<file path="src/rtl/bit_serializer_pkg.sv">
// Shared definitions for the serializer and the downstream sequence detector.
package bit_serializer_pkg;
  localparam int WIDTH_DEF    = 8;
  localparam bit IDLE_BIT_DEF = 1'b0;

  typedef enum logic {
    ST_IDLE  = 1'b0,
    ST_SHIFT = 1'b1
  } state_t;
endpackage

</file>
<file path="src/rtl/bit_serializer.sv">
// Parallel-to-serial front end: one-word hold register feeding a shifter,
// so consecutive words stream out with no idle bits between them.
module bit_serializer
  import bit_serializer_pkg::*;
#(
  parameter int WIDTH     = WIDTH_DEF,
  parameter bit MSB_FIRST = 1'b1,
  parameter bit IDLE_BIT  = IDLE_BIT_DEF
) (
  input  logic             clk,
  input  logic             rst,
  input  logic [WIDTH-1:0] in_data,
  input  logic             in_valid,
  output logic             in_ready,
  input  logic             abort,
  output logic             ser_out,
  output logic             ser_valid,
  output logic             sof,
  output logic             eof,
  output logic             busy
);
  localparam int CW = $clog2(WIDTH);
  localparam logic [CW-1:0] LAST = CW'(WIDTH - 1);

  state_t           state, state_n;
  logic [WIDTH-1:0] hold_data, hold_data_n;
  logic             hold_valid, hold_valid_n;
  logic [WIDTH-1:0] shreg, shreg_n;
  logic [CW-1:0]    bitcnt, bitcnt_n;

  logic active, fire, at_last, load;
  logic [WIDTH-1:0] shifted;

  assign active  = (state == ST_SHIFT);
  assign fire    = in_valid && in_ready;
  assign at_last = (bitcnt == LAST);
  // Reloading on the last bit is what makes back-to-back words gapless.
  assign load    = hold_valid && (!active || at_last);
  assign shifted = MSB_FIRST ? {shreg[WIDTH-2:0], 1'b0} : {1'b0, shreg[WIDTH-1:1]};

  always_ff @(posedge clk or negedge rst) begin
    if (!rst) begin
      state      <= ST_IDLE;
      hold_data  <= '0;
      hold_valid <= 1'b0;
      shreg      <= '0;
      bitcnt     <= '0;
    end else begin
      state      <= state_n;
      hold_data  <= hold_data_n;
      hold_valid <= hold_valid_n;
      shreg      <= shreg_n;
      bitcnt     <= bitcnt_n;
    end
  end

  always_comb begin
    state_n      = state;
    hold_data_n  = hold_data;
    hold_valid_n = hold_valid;
    shreg_n      = shreg;
    bitcnt_n     = bitcnt;
    if (abort) begin
      // Flush wins over everything, including a handshake on this edge.
      hold_valid_n = 1'b0;
      state_n      = ST_IDLE;
      bitcnt_n     = '0;
    end else begin
      if (fire) begin
        hold_data_n  = in_data;
        hold_valid_n = 1'b1;
      end
      if (load) begin
        shreg_n      = hold_data;
        bitcnt_n     = '0;
        state_n      = ST_SHIFT;
        hold_valid_n = fire;
      end else if (active) begin
        shreg_n  = shifted;
        bitcnt_n = bitcnt + CW'(1);
        if (at_last) begin
          state_n  = ST_IDLE;
          bitcnt_n = '0;
        end
      end
    end
  end

  assign in_ready  = !hold_valid;
  assign ser_out   = active ? (MSB_FIRST ? shreg[WIDTH-1] : shreg[0]) : IDLE_BIT;
  assign ser_valid = active;
  assign sof       = active && (bitcnt == '0);
  assign eof       = active && at_last;
  assign busy      = active || hold_valid;
endmodule

</file>
<file path="config.mk">
export PLATFORM = asap7
export DESIGN_NAME = bit_serializer
export DESIGN_NICKNAME = d
export VERILOG_FILES = /design/src/rtl/bit_serializer_pkg.sv /design/src/rtl/bit_serializer.sv
export SDC_FILE = /design/constraint.sdc
export NUM_CORES = 1
export LEC_CHECK = 0
export BUFFER_PORTS_ARGS = -buffer_cell BUFx2_ASAP7_75t_R
export CORE_MARGIN = 1
export CORE_UTILIZATION = 60
export CORNER = WC
export DETAILED_ROUTE_END_ITERATION = 7
export MAX_ROUTING_LAYER = M5
export PLACE_DENSITY = 0.85
export SYNTH_ARGS = -nofsm -noshare
export SYNTH_HDL_FRONTEND = slang
export SYNTH_SLANG_ARGS = --single-unit
</file>
<file path="constraint.sdc">
# times in ps, capacitances in fF
create_clock -name clk -period 940 [get_ports clk]
set_clock_uncertainty 5 [all_clocks]
set_input_delay 141 -clock clk [delete_from_list [all_inputs] [get_ports clk]]
set_output_delay 141 -clock clk [all_outputs]
set_load 1 [all_outputs]
</file>
==> key figures, run 1 <==
Yosys
  • Post-Synthesis Cells: 98
  • Most frequent cell after synthesis: DFFASRHQNx1
  • Post-synth ARST share: 100%
  • Post-synthesis adder-cell area fraction: 0%
  • Post-synth top flop: DFFASRHQNx1
  • Synth area leaders: DFFASRHQNx1, AO21x1, OAI22x1
  • YS warnings: 1
  • Top-area cell type share of the netlist area: 51.9%
  • Post-synthesis compound-gate area fraction: 22.0%
  • Seq/Total Area, Yosys: 51.9%
  • Mapped cell area: 15.3 sq um
  • Post-synth top cells: DFFASRHQNx1, AO21x1, AND2x2, NOR2x1, OAI22x1
  • Cell taking the most area after synthesis: DFFASRHQNx1
  • #FFs+latches synth: 21
  • Largest family of logic cells by synthesized area: compound AO/OA/AOI/OAI gates
  • XOR/XNOR Fraction of Synth Area: 0%
  • Synth cell types: 23
  • Simple-gate share of the synthesized area: 18.9%
  • Mean area per synthesized cell: 0.157 sq um

Global route
  • Pin count of the biggest net entering global routing: 22
  • First-pass GRT wire length: 395 um
  • Vias in the first global route: 923
  • Overall routing resource usage: 8.06%
  • Congestion Overflow GR: 0

Timing
  • Worst-margin pin slew: 207 ps
  • RSZ-0062 raised after global routing: false
  • Worst setup margin: 434 ps
  • Slew Limit Fails: 0
  • Minimum clock period: 506 ps
  • Final Hold Viols: 0
  • Max Freq: 1.98 GHz
  • # setup viols final: 0
  • Hold Slack: 73.8 ps
  • Sum Neg Setup Slack: 0 ps
  • Final Cycle Share: 53.8%
  • Slew headroom: 35.3%

Worst setup path
  • Critical Path Sink: eof
  • Reg2Reg Depth: 2
  • Worst Setup Start Kind: register
  • Critical Path Max Stage Delay: 132 ps
  • Critical path arrival: 360 ps
  • Family with the most delay on the worst path: flip-flops
  • Critical R2R Launch: hold_valid$_DFFE_PN0P_
  • CP required: 794 ps
  • CP Capture Type: primary output
  • Worst setup path startpoint: bitcnt[0]$_DFFE_PN0P_
  • Max FO, Critical Path: 6
  • CP cell instances: OR3x2, OR2x2, INVx1, BUFx2
  • Worst path slowest cell: DFFASRHQNx1
  • Worst path bufs/invs: 2
  • FF-to-FF End: hold_data[0]$_DFFE_PN0P_
  • Critical path class: reg2out
  • Stages on the worst setup path: 4
  • R2R Setup Slk: 556 ps

CTS
  • CTS tree: built
  • Root buffer cell: BUFx2
  • CTS buffer count: 3
  • Hold buffers post-CTS: 0
  • Clk buf depth: 2
  • # resized after CTS: 0
  • Clock-pin transition on the worst setup and hold timing paths: 52 ps
  • TritonCTS Sinks: 21
  • Post-CTS setup buffer count: 0
  • Max H-tree Level: 1
  • Clk Latency, worst-skew pair: 69 ps

Drt
  • M2 WL: 89 um
  • Max Used Layer: M5
  • DRT iter0 DRCs: 15
  • Drc violations: 0
  • M4 WL: 18 um
  • Via Count: 979
  • Number of antenna-violating nets in the routed design: 0
  • DRT Pass-1 Iters: 2
  • Routed vias/inst: 5.76
  • WL per Instance: 1.32 um
  • WL M3: 109 um
  • Routed WL: 224 um

Floorplanning
  • Io pins: 18
  • Initial Util: 62.8%
  • Num rows: 18
  • Die width: 7.06 um
  • Full die area: 49.8 sq um
  • Core area: 24.4 sq um
  • Die Y: 7.06 um

Power and ir drop
  • P_leak: 159 nW
  • Switching fraction of total power: 31.3%
  • P_sw: 0.0148 mW
  • VDD IR max: 1.65 mV
  • Clk pwr share: 19.6%
  • Cell Int Power: 0.0322 mW
  • Comb pwr share: 26.8%
  • PD cells: 2600 nW/um^2
  • Total power: 0.0471 mW
  • Flop pwr share: 53.6%

Finish
  • Fin cells: 170
  • Util after Layout: 74.3%
  • N_diodes: 0
  • Design area: 18.1 sq um
  • Area Growth Syn to Fin: 18.2%
  • Final net count: 147
  • Fraction of layout instances using a drive strength above 1: 33.6%

Run
  • Number of max-cap violations: 0

Worst hold path
  • Hold crit path type: in2async

Status
  • Outcome: finished, final reports clean

Place
  • Cell total after placement: 166
  • Dpl hpwl: 181 um
  • Placer Congestion: 0.508
  • Placed cell area: 17.8 sq um
  • Pre-CTS setup slack: 517 ps
  • PortBufs: 17
## power groups by stage
stage	Clock (mW)	Combinational, mW	Sequential, mW
final	0.00924	0.0126	0.0252
after global placement	0	0.0123	0.0257
after detailed placement	0	0.0126	0.0258
after CTS	0.00929	0.0126	0.0253
after floorplan	0	0.0115	0.0250
after global routing	0.00996	0.0132	0.0255
## logic make-up after synthesis
logic type / count (synthesis)
AO/OA/AOI/OAI: 32
buffers and inverters: 12
flip-flops: 21
other: 1
AND/OR/NAND/NOR: 32
## worst min-delay path by stage
| stage | end | slack [ps] |
|---|---|---|
| after detailed placement | shreg[1]$_DFFE_PN0P_ | 77 |
| after floorplan | shreg[0]$_DFFE_PN0P_ | 73 |
| after global routing | ser_valid$_DFF_PN0_ | 75 |
| after CTS | shreg[1]$_DFFE_PN0P_ | 76 |
| after global placement | shreg[0]$_DFFE_PN0P_ | 75 |
| final | hold_valid$_DFFE_PN0P_ | 74 |
## sequential cells by signal, indices dropped and copies added (netlist names)
register    flops
bitcnt          3
hold_valid      1
shreg           8
hold_data       8
ser_valid       1
## final cells by class
type                            count  area (sq um)
Tap cell                           36          1.05
Clock buffer                        4         0.292
Timing Repair Buffer               17          1.24
Multi-Input combinational cell     64          6.27
Sequential cell                    21          7.96
Inverter                            7         0.394
Fill cell                         124          6.28
Tie cell                           21         0.919
## per-layer routing
layer / GRT usage, % / vias up
M6: - / 0
M7: - / -
M2: 13.7 / 530
M4: 1.84 / 12
M3: 12.2 / 59
M5: 2.73 / 0
M1: - / 378
## placed cells by master (no fill, tap or decap), types with 2 or more instances in the layout
master,instances
DFFASRHQNx1,21
TIEHIx1,21
BUFx2,21
AO21x1,16
NOR2x1,11
AND2x2,11
OAI22x1,7
INVx1,5
OA21x2,5
AND3x1,3
AO21x2,2
OR3x1,2
Note: power is estimated with default switching activity, not from simulation.
==> run 2, diff against run 1 <==
--- a/config.mk
+++ b/config.mk
@@ -5,13 +5,14 @@
 export SDC_FILE = /design/constraint.sdc
 export NUM_CORES = 1
 export LEC_CHECK = 0
+export ABC_AREA = 1
 export BUFFER_PORTS_ARGS = -buffer_cell BUFx2_ASAP7_75t_R
 export CORE_MARGIN = 1
-export CORE_UTILIZATION = 60
+export CORE_UTILIZATION = 51
 export CORNER = WC
 export DETAILED_ROUTE_END_ITERATION = 7
 export MAX_ROUTING_LAYER = M5
-export PLACE_DENSITY = 0.85
+export PLACE_DENSITY = 0.76
 export SYNTH_ARGS = -nofsm -noshare
 export SYNTH_HDL_FRONTEND = slang
 export SYNTH_SLANG_ARGS = --single-unit
==> constraint.sdc (replaced) <==
# times in ps, capacitances in fF
create_clock -name clk -period 435 [get_ports clk]
set_clock_uncertainty 5 [all_clocks]
set_input_delay 65.25 -clock clk [delete_from_list [all_inputs] [get_ports clk]]
set_output_delay 65.25 -clock clk [all_outputs]
set_load 1 [all_outputs]
==> run 2 against run 1 <==
Effect of this change:
- cell count increased by 15%
- first-iteration DRC count rose to 3.3 times the previous value
- critical path depth fell by 1
- synthesized area increased by 7.3%
- sequential cell count stayed put
- global-route usage down 0.94 points
- design area rose by 11%
- total power rose to 2.7 times the previous value
- sequential power up 130%
- critical endpoint is now busy
- largest power group unchanged
- highest routed layer unchanged
==> key figures, run 2 <==
Worst setup path
  • FF-to-FF End: hold_data[6]$_DFFE_PN0P_
  • Worst path bufs/invs: 2 (unchanged)
  • Crit path top cell by count: BUFx2
  • Reg2Reg Depth: 5 (+3)
  • Worst path slowest cell: DFFASRHQNx1
  • Family with the most delay on the worst path: flip-flops
  • Critical Path Max Stage Delay: 119 ps (-12 ps)
  • Critical R2R Launch: hold_valid$_DFFE_PN0P_
  • CP Capture Type: primary output
  • Worst Setup Start Kind: register
  • CP cell instances: NAND2x1, BUFx2, BUFx2
  • Critical path arrival: 338 ps (-21 ps)
  • R2R Setup Slk: 45 ps (-511 ps)
  • CP required: 365 ps (-429 ps)
  • Critical path class: reg2out
  • Max FO, Critical Path: 7 (+1)

Timing
  • Slew Limit Fails: 0 (unchanged)
  • Slew headroom: 34.7% (-0.65 points)
  • # setup viols final: 0 (unchanged)
  • Sum Neg Setup Slack: 0 ps (unchanged)
  • Final Hold Viols: 0 (unchanged)
  • Worst-margin pin slew: 209 ps (+2.07 ps)
  • RSZ-0062 raised after global routing: false
  • Max Freq: 2.45 GHz
  • Final Cycle Share: 93.9%
  • Minimum clock period: 409 ps

Drt
  • Routed vias/inst: 5.40 (-6.2%)
  • Via Count: 1053 (+7.6%)
  • DRT Pass-1 Iters: 2 (unchanged)
  • Drc violations: 0 (unchanged)
  • Number of antenna-violating nets in the routed design: 0 (unchanged)
  • DRT iter0 DRCs: 50 (+35)
  • WL per Instance: 1.25 um (-5.4%)
  • Routed WL: 243 um (+8.5%)

Worst hold path
  • HP Start: in_data[3]
  • WHS Path Cells: 2
  • Worst min-delay path endpoint: hold_data[3]$_DFFE_PN0P_
  • Hold crit path type: in2reg

Floorplanning
  • Die Y: 7.68 um (+8.9%)
  • Die width: 7.68 um (+8.9%)
  • Initial Util: 54.3% (-8.6 points)
  • Num rows: 20 (+2)
  • Full die area: 59.0 sq um (+19%)
  • Io pins: 18 (unchanged)
  • Core area: 30.3 sq um (+24%)

Finish
  • Util after Layout: 66.1% (-8.1 points)
  • Multi-input gate area: 7.00 sq um (+12%)
  • Commonest non-fill, non-tap cell in the layout: BUFx2
  • Seq. cell area: 7.96 sq um (unchanged)
  • Fraction of layout instances using a drive strength above 1: 32.3% (-1.3 points)
  • Largest regs: hold_data: 8 flops, shreg: 8 flops, bitcnt: 3 flops
  • Fillers: 169 (+36%)
  • Final net count: 168 (+14%)
  • N_diodes: 0 (unchanged)
  • Commonest cells after routing, fill and taps aside: BUFx2, DFFASRHQNx1, TIEHIx1
  • Area Growth Syn to Fin: 21.8%

Global route
  • Pin count of the biggest net entering global routing: 22 (unchanged)
  • M3 capacity usage during global routing: 11.0% (-1.2 points)
  • Vias in the first global route: 991 (+7.4%)
  • First-pass GRT wire length: 419 um (+6.1%)
  • Congestion Overflow GR: 0 (unchanged)
  • Gr busiest metal: M2
  • M2 GRT Util: 12.6% (-1.1 points)
  • GRT M4 Usage: 1.48% (-0.35 points)
  • Overall routing resource usage: 7.12% (-0.94 points)

CTS
  • CTS tree: built
  • Root buffer cell: BUFx2
  • CTS buffer count: 3 (unchanged)
  • TritonCTS Sinks: 21 (unchanged)
  • # resized after CTS: 0 (unchanged)
  • Clk buf depth: 2 (unchanged)
  • Clock-pin transition on the worst setup and hold timing paths: 59 ps (+7 ps)
  • Max H-tree Level: 1 (unchanged)
  • Clk Latency, worst-skew pair: 68 ps (about the same)

Yosys
  • Most frequent cell after synthesis: DFFASRHQNx1
  • #FFs+latches synth: 21 (unchanged)
  • Post-synth top flop: DFFASRHQNx1
  • Top-area cell type share of the netlist area: 48.4% (-3.5 points)
  • Cell taking the most area after synthesis: DFFASRHQNx1
  • Seq/Total Area, Yosys: 48.4% (-3.5 points)
  • Post-synth top cells: DFFASRHQNx1, OAI21x1, INVx1
  • Synth area leaders: DFFASRHQNx1, OAI21x1, NAND2x1
  • Post-Synthesis Cells: 112 (+14%)
  • Post-synth ARST share: 100% (unchanged)
  • Mean area per synthesized cell: 0.147 sq um (-6.1%)
  • Mapped cell area: 16.5 sq um (+7.3%)
  • Synth cell types: 22 (-4.3%)
  • YS warnings: 1 (unchanged)

Place
  • Placer Congestion: 0.518 (+1.8%)
  • PortBufs: 17 (unchanged)
  • Dpl hpwl: 187 um (+3.3%)

Power and ir drop
  • PD cells: 6340 nW/um^2 (+140%)
  • P_leak: 169 nW (+6.8%)
  • VDD IR max: 3.80 mV (+130%)
  • Total power: 0.127 mW (+170%)

Run
  • Number of max-cap violations: 0 (unchanged)

Status
  • Outcome: finished, final reports clean
run 2: logic make-up after synthesis:
| logic type | after synthesis | share of synthesized area [%] |
|---|---|---|
| flip-flops | 21 | 48.4 |
| buffers and inverters | 21 | 8.86 |
| other | 1 | 0.266 |
| AND/OR/NAND/NOR | 31 | 17.3 |
| AO/OA/AOI/OAI | 38 | 25.2 |
run 2: layout make-up:
type                            instances  area share [%]
Timing Repair Buffer                   25            9.45
Inverter                               15            3.42
Sequential cell                        21            39.7
Tie cell                               21            4.58
Tap cell                               40            5.82
Clock buffer                            4            2.11
Multi-Input combinational cell         69            34.9
run 2: routing by layer:
layer / up-vias / routed length [um]
M4: 14 / 11
M7: - / 0
M6: 0 / 0
M3: 39 / 123
M2: 575 / 101
M1: 425 / -
M5: 0 / 7
run 2: where the power goes:
part / leakage, nW / switching (mW) / internal [mW]
sequential: 49.4 / 0.00695 / 0.0515
combinational: 113 / 0.0203 / 0.0214
clock: 7.07 / 0.0138 / 0.0131
run 2: worst register-to-register path: stages (launching register included):
cell	delay (ps)
DFFASRHQNx1	113
BUFx2	43
INVx3	14
OR3x1	108
NAND2x1	46
OA21x2	39
run 2: worst max path at each step:
stage                                 startpoint                        to  slack [ps]  cells after the start
final                     hold_valid$_DFFE_PN0P_                      busy          26                      3
after detailed placement  hold_valid$_DFFE_PN0P_  hold_data[6]$_DFFE_PN0P_          64                      4
after global routing      hold_valid$_DFFE_PN0P_                      busy           3                      3
after CTS                    ser_valid$_DFF_PN0_                      busy           2                      3
after global placement    hold_valid$_DFFE_PN0P_  hold_data[4]$_DFFE_PN0P_          70                      4
after floorplan           hold_valid$_DFFE_PN0P_      shreg[0]$_DFFE_PN0P_         101                      5
run 2: through the flow:
stage	hold slack, ps	setup WS, ps	cell area [sq um]	std cells
final	12.1	26.5	20.0	195
after global routing	6.96	3.45	20.0	195
after CTS	0.129	1.88	19.7	190
after detailed placement	78.5	63.8	19.3	186
after global placement	77.3	69.8	19.3	186
after floorplan	32.0	101	17.3	132
run 2: repair_timing:
item                       4_1_cts  5_1_grt
setup buffers                    0        4
hold buffers                     0        1
setup endpoints to repair        0        1
hold endpoints to repair         0       12
==> run 3, diff against run 2 <==
--- a/config.mk
+++ b/config.mk
@@ -12,7 +12,7 @@
 export CORNER = WC
 export DETAILED_ROUTE_END_ITERATION = 7
 export MAX_ROUTING_LAYER = M5
-export PLACE_DENSITY = 0.76
+export PLACE_DENSITY = 0.83
 export SYNTH_ARGS = -nofsm -noshare
 export SYNTH_HDL_FRONTEND = slang
 export SYNTH_SLANG_ARGS = --single-unit
==> run 3 against run 2 <==
Effect of this change:
- combinational power barely moved
- design area fell by 1.2%
- sequential power barely moved
- via count rose by 0.66%
- first-iteration DRC count fell by 96%
- sequential share of layout area rose by 0.50 points
- worst setup slack got worse by 0.99 ps
- hold slack improved by 2.6 ps
- wire length rose by 6.2%
- largest power group unchanged
==> key figures, run 3 (same netlist as run 2, synthesis figures left out) <==
Status
  • Outcome: finished, final reports clean

Global route
  • Vias in the first global route: 1044 (+5.3%)
  • First-pass GRT wire length: 449 um (+7.2%)
  • Overall routing resource usage: 7.72% (+0.60 points)
  • Congestion Overflow GR: 0 (unchanged)
  • Pin count of the biggest net entering global routing: 22 (unchanged)

CTS
  • Root buffer cell: BUFx2
  • Clk Latency, worst-skew pair: 69 ps (about the same)
  • Max H-tree Level: 1 (unchanged)
  • # resized after CTS: 0 (unchanged)
  • CTS tree: built
  • TritonCTS Sinks: 21 (unchanged)
  • Clk buf depth: 2 (unchanged)
  • CTS buffer count: 3 (unchanged)
  • Clock-pin transition on the worst setup and hold timing paths: 54 ps (-5 ps)

Finish
  • N_diodes: 0 (unchanged)
  • Multi-input gate area: 7.00 sq um (unchanged)
  • Largest regs: hold_data: 8 flops, shreg: 8 flops, bitcnt: 3 flops
  • Design area: 19.8 sq um (-1.2%)
  • Commonest non-fill, non-tap cell in the layout: BUFx2
  • Area Growth Syn to Fin: 20.3%
  • Fillers: 171 (+1.2%)
  • Final net count: 167 (-0.60%)
  • Commonest cells after routing, fill and taps aside: BUFx2, DFFASRHQNx1, TIEHIx1
  • Seq. cell area: 7.96 sq um (unchanged)
  • Fraction of layout instances using a drive strength above 1: 31.8% (-0.44 points)

Place
  • Placed cell area: 19.2 sq um (-0.30%)
  • Placer Congestion: 0.510 (-1.4%)
  • PortBufs: 17 (unchanged)
  • Dpl hpwl: 204 um (+8.9%)

Timing
  • Final Cycle Share: 94.1% (+0.23 points)
  • Final Hold Viols: 0 (unchanged)
  • # setup viols final: 0 (unchanged)
  • Slew Limit Fails: 0 (unchanged)
  • Max Freq: 2.44 GHz (-0.24%)
  • Slew headroom: 36.2% (+1.5 points)
  • Sum Neg Setup Slack: 0 ps (unchanged)
  • Minimum clock period: 410 ps (+0.993 ps)
  • Worst-margin pin slew: 204 ps (-4.73 ps)
  • RSZ-0062 raised after global routing: false

Drt
  • WL per Instance: 1.33 um (+6.7%)
  • WL M3: 128 um (+4.1%)
  • M2 WL: 102 um (+0.99%)
  • Routed WL: 258 um (+6.2%)
  • Routed vias/inst: 5.46 (+1.2%)
  • Number of antenna-violating nets in the routed design: 0 (unchanged)
  • DRT iter0 DRCs: 2 (-96%)
  • Drc violations: 0 (unchanged)
  • DRT Pass-1 Iters: 2 (unchanged)
  • Via Count: 1060 (+0.66%)
  • M4 WL: 15 um (+36%)

Worst setup path
  • Crit path top cell by count: BUFx2
  • Worst Setup Start Kind: register
  • Critical path arrival: 339 ps (about the same)
  • CP Capture Type: primary output
  • CP required: 365 ps (about the same)
  • Worst path bufs/invs: 2 (unchanged)
  • Max FO, Critical Path: 8 (+1)
  • Critical Path Max Stage Delay: 120 ps (about the same)
  • Worst path slowest cell: DFFASRHQNx1
  • Critical path class: reg2out
  • CP cell instances: NAND2x1, BUFx2, BUFx2
  • Family with the most delay on the worst path: flip-flops

Floorplanning
  • Io pins: 18 (unchanged)
  • Initial Util: 54.3% (unchanged)
  • Full die area: 59.0 sq um (unchanged)
  • Die Y: 7.68 um (unchanged)
  • Num rows: 20 (unchanged)
  • Core area: 30.3 sq um (unchanged)
  • Die width: 7.68 um (unchanged)

Power and ir drop
  • VDD IR max: 3.17 mV (-17%)
  • P_leak: 164 nW (-3.2%)
  • Total power: 0.120 mW (-5.5%)
  • PD cells: 6070 nW/um^2 (-4.3%)

Worst hold path
  • Hold crit path type: in2reg

Run
  • Number of max-cap violations: 0 (unchanged)
## run 3: final timing paths
| check | to | slack (ps) | depth (start not counted) | start |
|---|---|---|---|---|
| max in group asynchronous | bitcnt[0]$_DFFE_PN0P_ | 364 | 2 | rst |
| hold / removal | hold_data[3]$_DFFE_PN0P_ | 15 | 2 | in_data[3] |
| min in group asynchronous | hold_data[3]$_DFFE_PN0P_ | 22 | 2 | rst |
| setup / recovery | busy | 25 | 3 | hold_valid$_DFFE_PN0P_ |
| setup reg to reg | hold_data[5]$_DFFE_PN0P_ | 45 | 5 | hold_valid$_DFFE_PN0P_ |
| hold reg to reg | shreg[0]$_DFFE_PN0P_ | 78 | 1 | shreg[0]$_DFFE_PN0P_ |
## run 3: layout make-up
class	count	area share, %
multi-input combinational	69	35.3
clock buffer	4	1.47
inverter	15	3.46
sequential	21	40.2
tie	21	4.64
tap	40	5.89
timing repair buffer	24	8.98
## run 3: repair_timing
| item | in CTS | in global routing |
|---|---|---|
| gates cloned | 0 | 0 |
| endpoints found under the setup margin | 1 | 1 |
| endpoints found under the hold margin | 0 | 9 |
| setup buffers | 1 | 2 |
| hold buffers | 0 | 1 |
## run 3: per-layer routing
metal,share of wire (%),up-vias,GRT usage (%)
M1,-,423,-
M2,40,571,13.8
M3,50,51,11.6
M4,5.8,15,1.55
M5,4.7,0,2.16
M6,0,0,-
M7,0,-,-
## run 3: per-stage QoR
stage | instances | utilization, % | hold slack (ps) | setup slack (ps)
after floorplan | 132 | - | 32.0 | 101
after global placement | 186 | 63.3 | 76.3 | 77.9
after detailed placement | 186 | 63.3 | 79.8 | 67.2
after CTS | 191 | 64.6 | 0.308 | 7.29
after global routing | 194 | 65.3 | 9.19 | 11.7
final | 194 | 65.3 | 14.7 | 25.5
## run 3: report_power, final
part	total, mW	leakage (nW)	internal [mW]	switching [mW]
clock network	0.0203	3.77	0.00730	0.0130
registers	0.0585	49.4	0.0515	0.00695
logic	0.0415	111	0.0211	0.0203
total	0.120	164	0.0799	0.0402
